[config.mk]
export PLATFORM = asap7
export DESIGN_NAME = eq_miter_mon
export DESIGN_NICKNAME = d
export VERILOG_FILES = /design/src/rtl/eq_miter_pkg.sv /design/src/rtl/eq_miter_mon_dly.sv /design/src/rtl/eq_miter_mon.sv
export SDC_FILE = /design/constraint.sdc
export NUM_CORES = 1
export LEC_CHECK = 0
export BUFFER_PORTS_ARGS = -buffer_cell BUFx3_ASAP7_75t_R
export CAP_MARGIN = 10
export CORE_ASPECT_RATIO = 1.4
export CORE_UTILIZATION = 40
export CORNER = BC
export DETAILED_ROUTE_END_ITERATION = 12
export SYNTH_ARGS = -nofsm -noshare
export SYNTH_HDL_FRONTEND = slang
export SYNTH_HIERARCHICAL = 1
export SYNTH_MINIMUM_KEEP_SIZE = 0
export SYNTH_SLANG_ARGS = --single-unit
[constraint.sdc]
# times in ps, capacitances in fF
create_clock -name clk -period 295 [get_ports clk]
set_clock_uncertainty 20 [all_clocks]
set_input_delay 29.5 -clock clk [delete_from_list [all_inputs] [get_ports clk]]
set_output_delay 29.5 -clock clk [all_outputs]
set_load 3 [all_outputs]
[src/rtl/eq_miter_pkg.sv]
// Shared types and helpers for the eq_miter run-time equivalence monitor.
// Counter widths handled by sat_inc are limited to 32 bits.
package eq_miter_pkg;

  // Monitor FSM states; encoding is visible on the state output.
  typedef enum logic [1:0] {
    ST_IDLE    = 2'd0,
    ST_WARMUP  = 2'd1,
    ST_COMPARE = 2'd2,
    ST_FAIL    = 2'd3
  } miter_state_t;

  localparam int DEF_W      = 1;
  localparam int DEF_DLY_G  = 0;
  localparam int DEF_DLY_R  = 0;
  localparam int DEF_WARMUP = 2;
  localparam int DEF_CNT_W  = 16;

  // Increment that sticks at vmax instead of wrapping.
  function automatic logic [31:0] sat_inc(input logic [31:0] v, input logic [31:0] vmax);
    return (v >= vmax) ? vmax : v + 32'd1;
  endfunction

  function automatic int max_int(input int a, input int b);
    return (a > b) ? a : b;
  endfunction

endpackage

[src/rtl/eq_miter_mon_dly.sv]
// miter_dly: N-stage shift register cleared to zero on reset; N=0 is a wire.
// Shifts every cycle so stream alignment never depends on monitor state.
module miter_dly #(
  parameter int W = 1,
  parameter int N = 0
) (
  input  logic         clk,
  input  logic         rst_n,
  input  logic [W-1:0] d,
  output logic [W-1:0] q
);

  generate
    if (N == 0) begin : g_wire
      wire unused_ok = ^{clk, rst_n};
      assign q = d;
    end else begin : g_pipe
      logic [W-1:0] sr [N];

      // Shift the stream one stage per clock; flush to zero on reset.
      always_ff @(posedge clk or negedge rst_n) begin
        if (!rst_n) begin
          for (int i = 0; i < N; i++) sr[i] <= '0;
        end else begin
          sr[0] <= d;
          for (int i = 1; i < N; i++) sr[i] <= sr[i-1];
        end
      end

      assign q = sr[N-1];
    end
  endgenerate

endmodule

[src/rtl/eq_miter_mon.sv]
// eq_miter_mon: run-time miter comparing a golden and a revised output stream.
// Streams are aligned by miter_dly, start-up cycles are masked by a warm-up
// countdown, and the compare result is registered.
// Optional build macro: MITER_STOP_ON_FAIL_EN -- when defined the block freezes
// once it enters FAIL; otherwise it keeps comparing and counting in FAIL.
// Handshake: none; en/clr are level controls sampled on every rising edge.
module eq_miter_mon
  import eq_miter_pkg::*;
#(
  parameter int W      = DEF_W,
  parameter int DLY_G  = DEF_DLY_G,
  parameter int DLY_R  = DEF_DLY_R,
  parameter int WARMUP = DEF_WARMUP,
  parameter int CNT_W  = DEF_CNT_W
) (
  input  logic             clk,
  input  logic             rst_n,
  input  logic             en,
  input  logic             clr,
  input  logic [W-1:0]     gold_x,
  input  logic [W-1:0]     rev_x,
  output logic             mismatch,
  output logic             fail,
  output logic [1:0]       state,
  output logic [CNT_W-1:0] mis_cnt,
  output logic [CNT_W-1:0] cyc_cnt,
  output logic [CNT_W-1:0] first_cyc,
  output logic [W-1:0]     first_diff
);

  // Warm-up also covers the longer delay line so reset zeros never get compared.
  localparam int LOAD = WARMUP + max_int(DLY_G, DLY_R);
  localparam int WC_W = (LOAD < 1) ? 1 : $clog2(LOAD + 1);
  localparam logic [WC_W-1:0] LOAD_V  = WC_W'(LOAD);
  localparam logic [31:0]     CNT_MAX = (CNT_W >= 32) ? 32'hFFFF_FFFF
                                                      : ((32'd1 << CNT_W) - 32'd1);

  logic [W-1:0]     ag, ar, diff;
  logic             miscmp;
  logic [CNT_W-1:0] cyc_inc, mis_inc;

  miter_state_t     state_q, state_d;
  logic [WC_W-1:0]  wcnt_q, wcnt_d;
  logic             mismatch_d, fail_d;
  logic [CNT_W-1:0] mis_cnt_d, cyc_cnt_d, first_cyc_d;
  logic [W-1:0]     first_diff_d;

  miter_dly #(.W(W), .N(DLY_G)) u_dly_g (.clk(clk), .rst_n(rst_n), .d(gold_x), .q(ag));
  miter_dly #(.W(W), .N(DLY_R)) u_dly_r (.clk(clk), .rst_n(rst_n), .d(rev_x),  .q(ar));

  assign diff    = ag ^ ar;
  assign miscmp  = |diff;
  assign cyc_inc = CNT_W'(sat_inc(32'(cyc_cnt), CNT_MAX));
  assign mis_inc = CNT_W'(sat_inc(32'(mis_cnt), CNT_MAX));
  assign state   = state_q;

  // Next-state and compare logic; clr overrides every state and discards a
  // same-cycle miscompare.
  always_comb begin
    state_d      = state_q;
    wcnt_d       = wcnt_q;
    mismatch_d   = 1'b0;
    fail_d       = fail;
    mis_cnt_d    = mis_cnt;
    cyc_cnt_d    = cyc_cnt;
    first_cyc_d  = first_cyc;
    first_diff_d = first_diff;
    if (clr) begin
      fail_d       = 1'b0;
      mis_cnt_d    = '0;
      cyc_cnt_d    = '0;
      first_cyc_d  = '0;
      first_diff_d = '0;
      wcnt_d       = LOAD_V;
      state_d      = en ? ST_WARMUP : ST_IDLE;
    end else begin
      case (state_q)
        ST_IDLE: begin
          if (en) begin
            state_d = ST_WARMUP;
            wcnt_d  = LOAD_V;
          end
        end
        ST_WARMUP: begin
          if (!en)                state_d = ST_IDLE;
          else if (wcnt_q == '0)  state_d = ST_COMPARE;
          else                    wcnt_d  = wcnt_q - WC_W'(1);
        end
        ST_COMPARE: begin
          if (!en) begin
            state_d = ST_IDLE;
          end else begin
            cyc_cnt_d = cyc_inc;
            if (miscmp) begin
              mismatch_d   = 1'b1;
              mis_cnt_d    = mis_inc;
              fail_d       = 1'b1;
              first_cyc_d  = cyc_cnt;
              first_diff_d = diff;
              state_d      = ST_FAIL;
            end
          end
        end
        ST_FAIL: begin
`ifndef MITER_STOP_ON_FAIL_EN
          // Keep comparing after the first failure; first_* stay fixed.
          cyc_cnt_d = cyc_inc;
          if (miscmp) begin
            mismatch_d = 1'b1;
            mis_cnt_d  = mis_inc;
          end
`endif
        end
        default: state_d = ST_IDLE;
      endcase
    end
  end

  // State, warm-up counter and all reported statistics.
  always_ff @(posedge clk or negedge rst_n) begin
    if (!rst_n) begin
      state_q    <= ST_IDLE;
      wcnt_q     <= '0;
      mismatch   <= 1'b0;
      fail       <= 1'b0;
      mis_cnt    <= '0;
      cyc_cnt    <= '0;
      first_cyc  <= '0;
      first_diff <= '0;
    end else begin
      state_q    <= state_d;
      wcnt_q     <= wcnt_d;
      mismatch   <= mismatch_d;
      fail       <= fail_d;
      mis_cnt    <= mis_cnt_d;
      cyc_cnt    <= cyc_cnt_d;
      first_cyc  <= first_cyc_d;
      first_diff <= first_diff_d;
    end
  end

endmodule

[asap7_excerpts/config.mk]
# From asap7/config.mk (excerpt)
# The design's config.mk overrides what is set with ?=.
export DONT_USE_CELLS          = *x1p*_ASAP7* *xp*_ASAP7*
export DONT_USE_CELLS          += SDF* ICG*
export MIN_ROUTING_LAYER       ?= M2
export MIN_CLK_ROUTING_LAYER   ?= M4
export MAX_ROUTING_LAYER       ?= M7
[asap7_excerpts/tech.lef]
# From asap7/lef/asap7_tech_1x_201209.lef (excerpt)
LAYER M2
  TYPE ROUTING ;
  DIRECTION HORIZONTAL ;
  WIDTH 0.018 ;
  PITCH 0.045 0.036 ;
END M2
LAYER M3
  TYPE ROUTING ;
  DIRECTION VERTICAL ;
  PITCH 0.036 ;
  WIDTH 0.018 ;
END M3
LAYER M4
  TYPE ROUTING ;
  DIRECTION HORIZONTAL ;
  PITCH 0.048 ;
  WIDTH 0.024 ;
END M4
LAYER M5
  TYPE ROUTING ;
  DIRECTION VERTICAL ;
  PITCH 0.048 ;
  WIDTH 0.024 ;
END M5
LAYER M6
  TYPE ROUTING ;
  DIRECTION HORIZONTAL ;
  PITCH 0.064 ;
  WIDTH 0.032 ;
END M6
LAYER M7
  TYPE ROUTING ;
  DIRECTION VERTICAL ;
  PITCH 0.064 ;
  WIDTH 0.032 ;
  TYPE ROUTING ;
  DIRECTION VERTICAL ;
END M7
# From asap7/lef/asap7sc7p5t_28_R_1x_220121a.lef (excerpt)
SITE asap7sc7p5t
  CLASS CORE ;
  SIZE 0.054 BY 0.270 ;
END asap7sc7p5t
[asap7_excerpts/setRC.tcl]
# From asap7/setRC.tcl (excerpt)
# kohm/um and fF/um, for estimates until the routed wires are extracted.
set_layer_rc -layer M2 -resistance 4.62311E-02 -capacitance 1.84542E-01
set_layer_rc -layer M3 -resistance 3.63251E-02 -capacitance 1.53955E-01
set_layer_rc -layer M4 -resistance 2.03083E-02 -capacitance 1.89434E-01
set_layer_rc -layer M5 -resistance 1.93005E-02 -capacitance 1.71593E-01
set_layer_rc -layer M6 -resistance 1.18619E-02 -capacitance 1.76146E-01
set_layer_rc -layer M7 -resistance 1.25311E-02 -capacitance 1.47030E-01
set_wire_rc -signal -resistance 3.23151E-02 -capacitance 1.73323E-01
set_wire_rc -clock -resistance 5.13971E-02 -capacitance 1.44549E-01
[asap7_excerpts/cells.lib]
/* Excerpt of the cell library that the flow read, with its values unchanged. Cells: for some kinds
   of gate, the type with the most total area after synthesis (run 1). Some cells of the worst setup
   path after synthesis (run 1) are included. Some of that path's arcs have their delay table, with
   only the index points near the path's slews and loads. All files have the units and conditions of
   the first. Everything else is left out. */
/* asap7/lib/NLDM/asap7sc7p5t_AO_RVT_FF_nldm_211120.lib.gz */
library (asap7sc7p5t_AO_RVT_FF_nldm_211120) {
  delay_model : table_lookup;
  capacitive_load_unit (1,ff);
  leakage_power_unit : "1pW";
  time_unit : "1ps";
  voltage_unit : "1V";
  input_threshold_pct_fall : 50;
  input_threshold_pct_rise : 50;
  nom_temperature : 0;
  nom_voltage : 0.77;
  output_threshold_pct_fall : 50;
  output_threshold_pct_rise : 50;
  slew_lower_threshold_pct_fall : 10;
  slew_lower_threshold_pct_rise : 10;
  slew_upper_threshold_pct_fall : 90;
  slew_upper_threshold_pct_rise : 90;
  operating_conditions (PVT_0P77V_0C) {
    process : 1;
    temperature : 0;
    voltage : 0.77;
  }
  lu_table_template (delay_template_7x7_x1) {
    variable_1 : input_net_transition;
    variable_2 : total_output_net_capacitance;
  }
  cell (AO21x1_ASAP7_75t_R) {
    area : 0.08748;
    leakage_power () {
      value : 82.0151;
    }
    pin (Y) {
      direction : output;
      function : "(A1 * A2) + (B)";
      max_capacitance : 46.08;
    }
    pin (A1) {
      direction : input;
      capacitance : 0.620008;
    }
    pin (A2) {
      direction : input;
      capacitance : 0.634173;
    }
    pin (B) {
      direction : input;
      capacitance : 0.634463;
    }
  }
  cell (AOI21x1_ASAP7_75t_R) {
    area : 0.11664;
    pin (Y) {
      direction : output;
      function : "(!A1 * !B) + (!A2 * !B)";
      max_capacitance : 23.04;
      timing () {
        related_pin : "A2";
        timing_sense : negative_unate;
        timing_type : combinational;
        cell_rise (delay_template_7x7_x1) {
          index_1 ("10, 20");
          index_2 ("0.36, 0.72");
          values ( \
            "7.76555, 8.77546", \
            "9.39493, 10.5845" \
          );
        }
      }
    }
    pin (A1) {
      direction : input;
      capacitance : 1.23979;
    }
    pin (A2) {
      direction : input;
      capacitance : 1.08977;
    }
    pin (B) {
      direction : input;
      capacitance : 1.24162;
    }
  }
}
/* asap7/lib/NLDM/asap7sc7p5t_INVBUF_RVT_FF_nldm_220122.lib.gz */
library (asap7sc7p5t_INVBUF_RVT_FF_nldm_211120) {
  lu_table_template (delay_template_7x7_x1) {
    variable_1 : input_net_transition;
    variable_2 : total_output_net_capacitance;
  }
  cell (BUFx6f_ASAP7_75t_R) {
    area : 0.1458;
    pin (Y) {
      direction : output;
      function : "A";
      max_capacitance : 184.32;
      timing () {
        related_pin : "A";
        timing_sense : positive_unate;
        timing_type : combinational;
        cell_fall (delay_template_7x7_x1) {
          index_1 ("10, 20");
          index_2 ("5.76, 11.52, 23.04");
          values ( \
            "14.9841, 17.745, 22.5971", \
            "18.0847, 20.795, 25.6444" \
          );
        }
      }
    }
    pin (A) {
      direction : input;
      capacitance : 1.33316;
    }
  }
  cell (INVx1_ASAP7_75t_R) {
    area : 0.04374;
    leakage_power () {
      value : 32.6162;
    }
    pin (Y) {
      direction : output;
      function : "!A";
      max_capacitance : 46.08;
    }
    pin (A) {
      direction : input;
      capacitance : 0.683716;
    }
  }
}
/* asap7/lib/NLDM/asap7sc7p5t_OA_RVT_FF_nldm_211120.lib.gz */
library (asap7sc7p5t_OA_RVT_FF_nldm_211120) {
  cell (OA211x2_ASAP7_75t_R) {
    area : 0.11664;
    leakage_power () {
      value : 109.87;
    }
    pin (Y) {
      direction : output;
      function : "(A1 * B * C) + (A2 * B * C)";
      max_capacitance : 92.16;
    }
    pin (A1) {
      direction : input;
      capacitance : 0.541166;
    }
    pin (A2) {
      direction : input;
      capacitance : 0.570419;
    }
    pin (B) {
      direction : input;
      capacitance : 0.437017;
    }
    pin (C) {
      direction : input;
      capacitance : 0.447261;
    }
  }
}
/* asap7/lib/NLDM/asap7sc7p5t_SIMPLE_RVT_FF_nldm_211120.lib.gz */
library (asap7sc7p5t_SIMPLE_RVT_FF_nldm_250407) {
  lu_table_template (delay_template_7x7) {
    variable_1 : input_net_transition;
    variable_2 : total_output_net_capacitance;
  }
  cell (OR3x1_ASAP7_75t_R) {
    area : 0.08748;
    cell_leakage_power : 72.8067;
    leakage_power () {
      value : 72.8067;
    }
    pin (Y) {
      direction : output;
      function : "(A) + (B) + (C)";
      max_capacitance : 46.08;
    }
    pin (A) {
      direction : input;
      capacitance : 0.653695;
    }
    pin (B) {
      direction : input;
      capacitance : 0.613187;
    }
    pin (C) {
      direction : input;
      capacitance : 0.646268;
    }
  }
  cell (OR4x1_ASAP7_75t_R) {
    area : 0.10206;
    pin (Y) {
      direction : output;
      function : "(A) + (B) + (C) + (D)";
      max_capacitance : 46.08;
      timing () {
        related_pin : "C";
        timing_sense : positive_unate;
        timing_type : combinational;
        cell_fall (delay_template_7x7) {
          index_1 ("10, 20");
          index_2 ("0.72, 1.44");
          values ( \
            "25.9044, 28.7735", \
            "27.6714, 30.5369" \
          );
        }
      }
      timing () {
        related_pin : "D";
        timing_sense : positive_unate;
        timing_type : combinational;
        cell_fall (delay_template_7x7) {
          index_1 ("5, 10, 20");
          index_2 ("0.72, 1.44, 2.88");
          values ( \
            "25.4774, 28.3551, 33.0621", \
            "26.2724, 29.148, 33.85", \
            "27.7786, 30.6621, 35.3639" \
          );
        }
      }
    }
    pin (A) {
      direction : input;
      capacitance : 0.65693;
    }
    pin (B) {
      direction : input;
      capacitance : 0.613645;
    }
    pin (C) {
      direction : input;
      capacitance : 0.612334;
    }
    pin (D) {
      direction : input;
      capacitance : 0.630443;
    }
  }
}
/* asap7/lib/NLDM/asap7sc7p5t_SEQ_RVT_FF_nldm_220123.lib */
library (asap7sc7p5t_SEQ_RVT_FF_nldm_220123) {
  lu_table_template (delay_template_7x7) {
    variable_1 : input_net_transition;
    variable_2 : total_output_net_capacitance;
  }
  cell (DFFASRHQNx1_ASAP7_75t_R) {
    area : 0.37908;
    leakage_power () {
      value : 190.671;
    }
    pin (QN) {
      direction : output;
      function : "IQN";
      max_capacitance : 46.08;
      timing () {
        related_pin : "CLK";
        timing_sense : non_unate;
        timing_type : rising_edge;
        cell_fall (delay_template_7x7) {
          index_1 ("5, 10, 20");
          index_2 ("1.44, 2.88, 5.76, 11.52");
          values ( \
            "40.4407, 46.7566, 56.3899, 71.9257", \
            "41.9779, 48.2945, 57.9249, 73.4601", \
            "44.7739, 51.0991, 60.73, 76.2625" \
          );
        }
      }
    }
    pin (CLK) {
      direction : input;
      capacitance : 0.503152;
    }
    pin (D) {
      direction : input;
      capacitance : 0.623429;
    }
    pin (RESETN) {
      direction : input;
      capacitance : 0.802909;
    }
    pin (SETN) {
      direction : input;
      capacitance : 1.16446;
    }
    ff (IQN,IQNN) {
      clear : "!SETN";
      clocked_on : "CLK";
      next_state : "!D";
      preset : "!RESETN";
    }
  }
}
---- The excerpt's cells in the synthesized netlist (run 1) ----
cells by type
  cell                           count  total area (µm²)
  DFFASRHQNx1                    54     20.470
  AO21x1                         40     3.499
  INVx1                          57     2.493
  OA211x2                        17     1.983
  OR3x1                          20     1.750
  AOI21x1                        6      0.700
  OR4x1                          6      0.612
  BUFx6f                         1      0.146
  types not in the excerpt (28)  119    12.393
  total                          320    44.046

---- Cell delays on the worst setup path before layout (run 1) ----
Ideal clock, no wire load.
start of the path
  kind .................................... flip-flop to flip-flop
  launch clock arrival .................... 0.0 ps
arc by arc
  cell         arc        transitions   input slew (ps)  fanout  load (fF)  cell delay (ps)
  DFFASRHQNx1  CLK to QN  rise to fall  0.0              5       3.66       47.8
  OR3x2        A to Y     fall to fall  30.5             5       3.08       32.9
  OR4x1        C to Y     fall to fall  14.7             1       1.33       29.2
  BUFx6f       A to Y     fall to fall  13.5             10      8.24       17.2
  OR4x2        C to Y     fall to fall  10.5             5       4.11       37.6
  OR4x1        D to Y     fall to fall  19.2             1       1.09       29.1
  AOI21x1      A2 to Y    fall to rise  12.2             1       0.62       8.9
end of the path
  data arrival time ....................... 202.9 ps
  required time ........................... 259.7 ps
  setup slack ............................. 56.8 ps

==> run metrics, run 1 <==
final setup fails 0; n_diodes 0; Setup WS pre-CTS 38.7 ps; GRT busiest layer M3; hold_buf cts 9; fin nets 437; Synth area leaders DFFASRHQNx1, AO21x1, INVx1, OA211x2, OR3x1; Sw Pwr 126 µW; CTS tree built; layout cell share with drive strength beyond 1 29.9%; cell count after synthesis 320; FMAX 3840 MHz; Root Buffer Master BUFx4; RSZ-0062 raised after global routing false; min Tclk post-route 261 ps; Initial Utilization 41.2%; Max Fanout on Critical Path 10; WS Path Type register to register; P_leak 0.0282 µW; Switching Share 32.7%; setup TNS 0 ps; clock sink total 54; final hold vios 0; Setup WS post-layout 34.3 ps; DR vias/cell 6.32; Max transition margin 73.9%; GPL Wtd Cong 0.549; Ys Warns 34; post-route ant nets 0; DRT Pass-1 Iters 4; Worst-Skew Late Latency 46 ps; crit end category register; Tightest Hold Check Type input pin to asynchronous set/reset pin; die width 10.9 µm; FP Rows 45; vias in the first global route 3,254; # DRC 0; Yosys reg bits 54; M4 Use GR 2.32%; DP Wirelength 682 µm; Max Slew Vio Count 0; peak supply drop 2.11 mV; post-cts sizing count 0; power share of the sequential group 40.8%; total gr overflow 0; height of the chip 14.4 µm; Routed WL 959 µm; share of the synthesized area in the top cell type 46.5%; Global Route M2 Usage 14.2%; Comb pwr share 14.1%; Mapped Area 44.0 µm²; die area 157 µm²; status finished, final reports clean; port bufs 58; Synth top cells by count INVx1, DFFASRHQNx1, AO21x1, OR3x1, OA211x2; share of total power in the clock network 45.1%; final core occ 51.0%; drt wl/cell 1.84 µm; Total Routing Usage GR 7.52%; required time of the critical path 307 ps; largest area contributor in the netlist DFFASRHQNx1; Worst EP arrival 273 ps; postcts setup bufs 0; TritonCTS Buffers 5; clk slew on worst S/H paths 23 ps; global-route wire length before repair 1550 µm; P per Cell Area 7060 nW/µm²; H-tree depth 2; P_int 259 µW; most common flop cell mapped by yosys DFFASRHQNx1; pin count of the biggest net entering global routing 30; Core Region 107 µm²; DRT iter0 DRCs 68; Area Overhead vs Synth 23.8%; period utilization 88.4%; Min Hold Slack 3.46 ps; Critical Path Start Type register; CTS Buffer Depth 2; Cell variety after synth 36; maxcap violations 0; register area share after synthesis 46.5%; worst-margin pin slew 83.7 ps; # IOs 59; total number of vias 3,300; ys async rst share 100%; count leader, synth INVx1; M3 Usage GRT 17.5%; Avg Inst Size Synth 0.138 µm²; Filler cells 646
## path summary, 6_finish.rpt
| path | from | slack [ps] | depth (start not counted) | to |
|---|---|---|---|---|
| worst max-delay path | cyc_cnt[1] | 34 | 5 | cyc_cnt[6] |
| worst min-delay path | rst_n | 3 | 4 | cyc_cnt[5] |
| worst max register to register | cyc_cnt[1] | 34 | 5 | cyc_cnt[6] |
| worst min register to register | mis_cnt[15] | 23 | 1 | mis_cnt[15] |
| max in group asynchronous | rst_n | 188 | 5 | cyc_cnt[2] |
| min in group clk | en | 6 | 4 | state[1] |
## cell usage in the layout, fill, tap and decap left out
cell type,Yosys,layout
AND2x2,4,4
AND3x1,6,6
AND3x2,1,1
AND4x1,1,1
AO21x1,40,40
AO22x1,2,2
AO32x1,9,9
AOI211x1,3,3
AOI21x1,6,6
AOI221x1,3,3
AOI22x1,3,3
BUFx2,16,9
BUFx3,3,62
BUFx4,0,5
BUFx8,0,3
DFFASRHQNx1,54,54
INVx1,57,57
INVx2,2,2
INVx3,1,1
NAND2x1,10,10
NAND2x2,1,1
NOR2x1,13,13
NOR3x1,1,1
OA211x2,17,17
OA21x2,16,16
OA22x2,1,1
OAI21x1,8,8
OAI22x1,4,4
OR2x2,3,3
OR3x1,20,20
OR3x2,1,1
OR4x1,6,6
OR4x2,1,1
OR5x1,3,3
TIEHIx1,1,54
XNOR2x2,1,1
XOR2x2,1,1
## logic make-up (layout without fill, tap and decap cells)
group,after synthesis,count (layout),share of synthesized area (%)
buffers and inverters,80,139,9.67
AOI/OAI and AO/OA,112,112,28.1
DFF,54,54,46.5
and+or+nand+nor,71,71,15.0
xor gates and xnor gates,2,2,0.728
other,1,54,0.0993
## sequential cells by signal, indices dropped and copies added (netlist names)
signal	flops
first_cyc	16
mismatch	1
first_diff	1
mis_cnt	16
wcnt_q	2
cyc_cnt	16
state	2
## area by class of cell
type / instances / area (µm²) / share of cell area (%)
clock buffers: 8 / 1.04 / 1.90
inverters: 60 / 2.68 / 4.92
multi-input cells: 185 / 19.3 / 35.3
flip-flops and latches: 54 / 20.5 / 37.5
well taps: 90 / 2.62 / 4.81
tie cells: 54 / 2.36 / 4.33
repair buffers: 71 / 6.08 / 11.1
## worst max-delay path, stage by stage (launching register included)
cell	delay, ps
DFFASRHQNx1	57
OR3x1	36
OR4x1	55
NOR2x1	33
NOR2x1	29
AOI221x1	15
## power by group through the flow
| stage | Sequential [µW] | Combinational [µW] | Clock, µW |
|---|---|---|---|
| after floorplan | 162 | 39.3 | 0 |
| after global placement | 162 | 51.1 | 0 |
| after detailed placement | 162 | 51.0 | 0 |
| after CTS | 157 | 54.1 | 176 |
| after global routing | 157 | 57.1 | 182 |
| final | 157 | 54.2 | 174 |
## metal layers
layer	share of wire [%]	wire length, µm
M2	35	338
M3	55	526
M4	7.0	67
M5	2.8	27
M6	0	0
M7	0	0
## metrics by stage
stage	power, µW	std cells	cell area (µm²)
CTS	387	522	54.5
global route	396	522	54.5
detailed placement	213	505	52.8
floorplan	201	373	46.4
finish	385	522	54.5
global placement	213	505	52.8
Note: power is estimated with default switching activity, not from simulation.
==> run 2: changes to the inputs <==
--- a/config.mk
+++ b/config.mk
@@ -7,7 +7,6 @@
 export LEC_CHECK = 0
 export BUFFER_PORTS_ARGS = -buffer_cell BUFx3_ASAP7_75t_R
 export CAP_MARGIN = 10
-export CORE_ASPECT_RATIO = 1.4
 export CORE_UTILIZATION = 40
 export CORNER = BC
 export DETAILED_ROUTE_END_ITERATION = 12
==> run 2 against run 1 <==
Net effect: via count is 1.9% higher; critical path depth stayed put; core utilization is 0.92 points lower; sequential power hardly changed; combinational power is 3% lower; count of clock-buffer cells in the layout is 2 lower; clock power is 24% lower; wire length is 2.2% lower; total power is 11% lower; largest power group is now sequential cells.
==> run metrics, run 2 (synthesis gave the netlist of run 1 again) <==
Root Buffer Master BUFx2 (was BUFx4); H-tree depth 2 (unchanged); layout cell share with drive strength beyond 1 29.4% (was 29.9%); Total Routing Usage GR 7.60% (was 7.52%); P_leak 0.0276 µW (was 0.0282 µW); Setup crit end cyc_cnt[6] (unchanged); Reg-to-Reg End cyc_cnt[6] (unchanged); period utilization 90.5% (was 88.4%); cell area after placement 52.3 µm² (was 52.8 µm²); final hold vios 0 (unchanged); Core Region 107 µm² (about the same); Initial Utilization 41.2% (about the same); RSZ-0062 raised after global routing false (unchanged); Max Slew Vio Count 0 (unchanged); largest registers cyc_cnt (16), first_cyc (16), mis_cnt (16) (unchanged); total gr overflow 0 (unchanged); final core occ 50.1% (was 51.0%); Tightest Hold Check Type input pin to register (was input pin to asynchronous set/reset pin); WS Path Type register to register (unchanged); drt wl/cell 1.86 µm (was 1.84 µm); clk slew on worst S/H paths 36 ps (was 23 ps); # DRC 0 (unchanged); port bufs 58 (unchanged); n_diodes 0 (unchanged); TritonCTS Buffers 5 (unchanged); FMAX 3750 MHz (was 3840 MHz); CTS Buffer Depth 2 (unchanged); post-cts sizing count 0 (unchanged); GPL Wtd Cong 0.570 (was 0.549); worst setup path startpoint cyc_cnt[0] (was cyc_cnt[1]); worst-margin pin slew 176 ps (was 83.7 ps); DRT Pass-1 Iters 3 (was 4); setup TNS 0 ps (unchanged); fin nets 434 (was 437); DP Wirelength 685 µm (was 682 µm); routed wl M4 93 µm (was 67 µm); most frequent cells in the layout BUFx3, INVx1, DFFASRHQNx1, TIEHIx1, AO21x1 (unchanged); Worst EP arrival 277 ps (was 273 ps); crit end category register (unchanged); Max transition margin 44.9% (was 73.9%); height of the chip 12.5 µm (was 14.4 µm); commonest non-fill, non-tap cell in the layout BUFx3 (unchanged); Area Overhead vs Synth 21.5% (was 23.8%); die area 156 µm² (was 157 µm²); worst reg2reg path depth 5 (unchanged); R2R setup slack 28 ps (was 34 ps); pin count of the biggest net entering global routing 55 (was 30); CTS tree built (unchanged); # IOs 59 (unchanged); DR vias/cell 6.66 (was 6.32); clock sink total 54 (unchanged); Worst-Skew Late Latency 44 ps (was 46 ps); reg2reg start cyc_cnt[0] (was cyc_cnt[1]); final setup fails 0 (unchanged); maxcap violations 0 (unchanged); M3 wire len 455 µm (was 526 µm); vias in the first global route 3,095 (was 3,254); total number of vias 3,363 (was 3,300); global-route wire length before repair 1520 µm (was 1550 µm); final instance area 53.5 µm² (was 54.5 µm²); post-route ant nets 0 (unchanged); FP Rows 38 (was 45); die width 12.5 µm (was 10.9 µm); Routed WL 938 µm (was 959 µm); DRT iter0 DRCs 92 (was 68); min Tclk post-route 267 ps (was 261 ps); Max Fanout on Critical Path 10 (unchanged); peak supply drop 2.39 mV (was 2.11 mV); status finished, final reports clean (unchanged); required time of the critical path 305 ps (was 307 ps); P per Cell Area 6390 nW/µm² (was 7060 nW/µm²); Critical Path Start Type register (unchanged); Routed M2 length 354 µm (was 338 µm)
## run 2: metal layers
layer | GRT usage (%) | share of wire, % | vias to the layer above
M3 | 15.1 | 49 | 198
M2 | 17.1 | 38 | 1869
M5 | 2.19 | 3.6 | 0
M7 | 0 | 0 | -
M1 | - | - | 1260
M6 | 0 | 0 | 0
M4 | 2.83 | 9.9 | 36
## run 2: power by group
part	total, µW	switching (µW)	internal [µW]
sequential	158	2.66	155
combinational	52.4	35.3	17.1
clock	132	89.6	42.8
total	342	128	215
## run 2: area by class of cell
class                      instances  area, µm²
multi-input combinational        185       19.3
sequential                        54       20.5
tie                               54       2.36
clock buffer                       6      0.539
tap                               76       2.22
timing repair buffer              68       5.85
clock inverter                     2      0.146
fill                             587       53.4
inverter                          60       2.68
## run 2: critical path, stage by stage, from the launching register on
cell and delay (ps):
DFFASRHQNx1 62, OR3x1 37, OR4x1 54, NOR2x1 34
NOR2x1 28, AOI221x1 15
## run 2: how the worst min path moves through the flow
stage | startpoint | to | slack, ps | cells after the start
after global placement | mis_cnt[15] | mis_cnt[15] | 22 | 1
after global routing | en | state[1] | 4 | 4
after CTS | en | state[1] | 5 | 4
after detailed placement | mis_cnt[15] | mis_cnt[15] | 22 | 1
after floorplan | rst_n | cyc_cnt[0] | -7 | 0
final | en | state[1] | 6 | 4
## run 2: timing repair
action	in CTS	in global routing
setup buffers	0	0
hold buffers	7	0
hold endpoints to repair	66	0
## run 2: stage by stage
step	instances	hold WS, ps	total power (µW)	setup WS, ps
after global routing	505	4.39	356	22.1
after global placement	490	22.3	213	42.5
after floorplan	373	-7.40	201	56.8
final	505	6.21	342	28.0
after CTS	505	5.42	345	31.0
after detailed placement	490	21.9	213	38.3
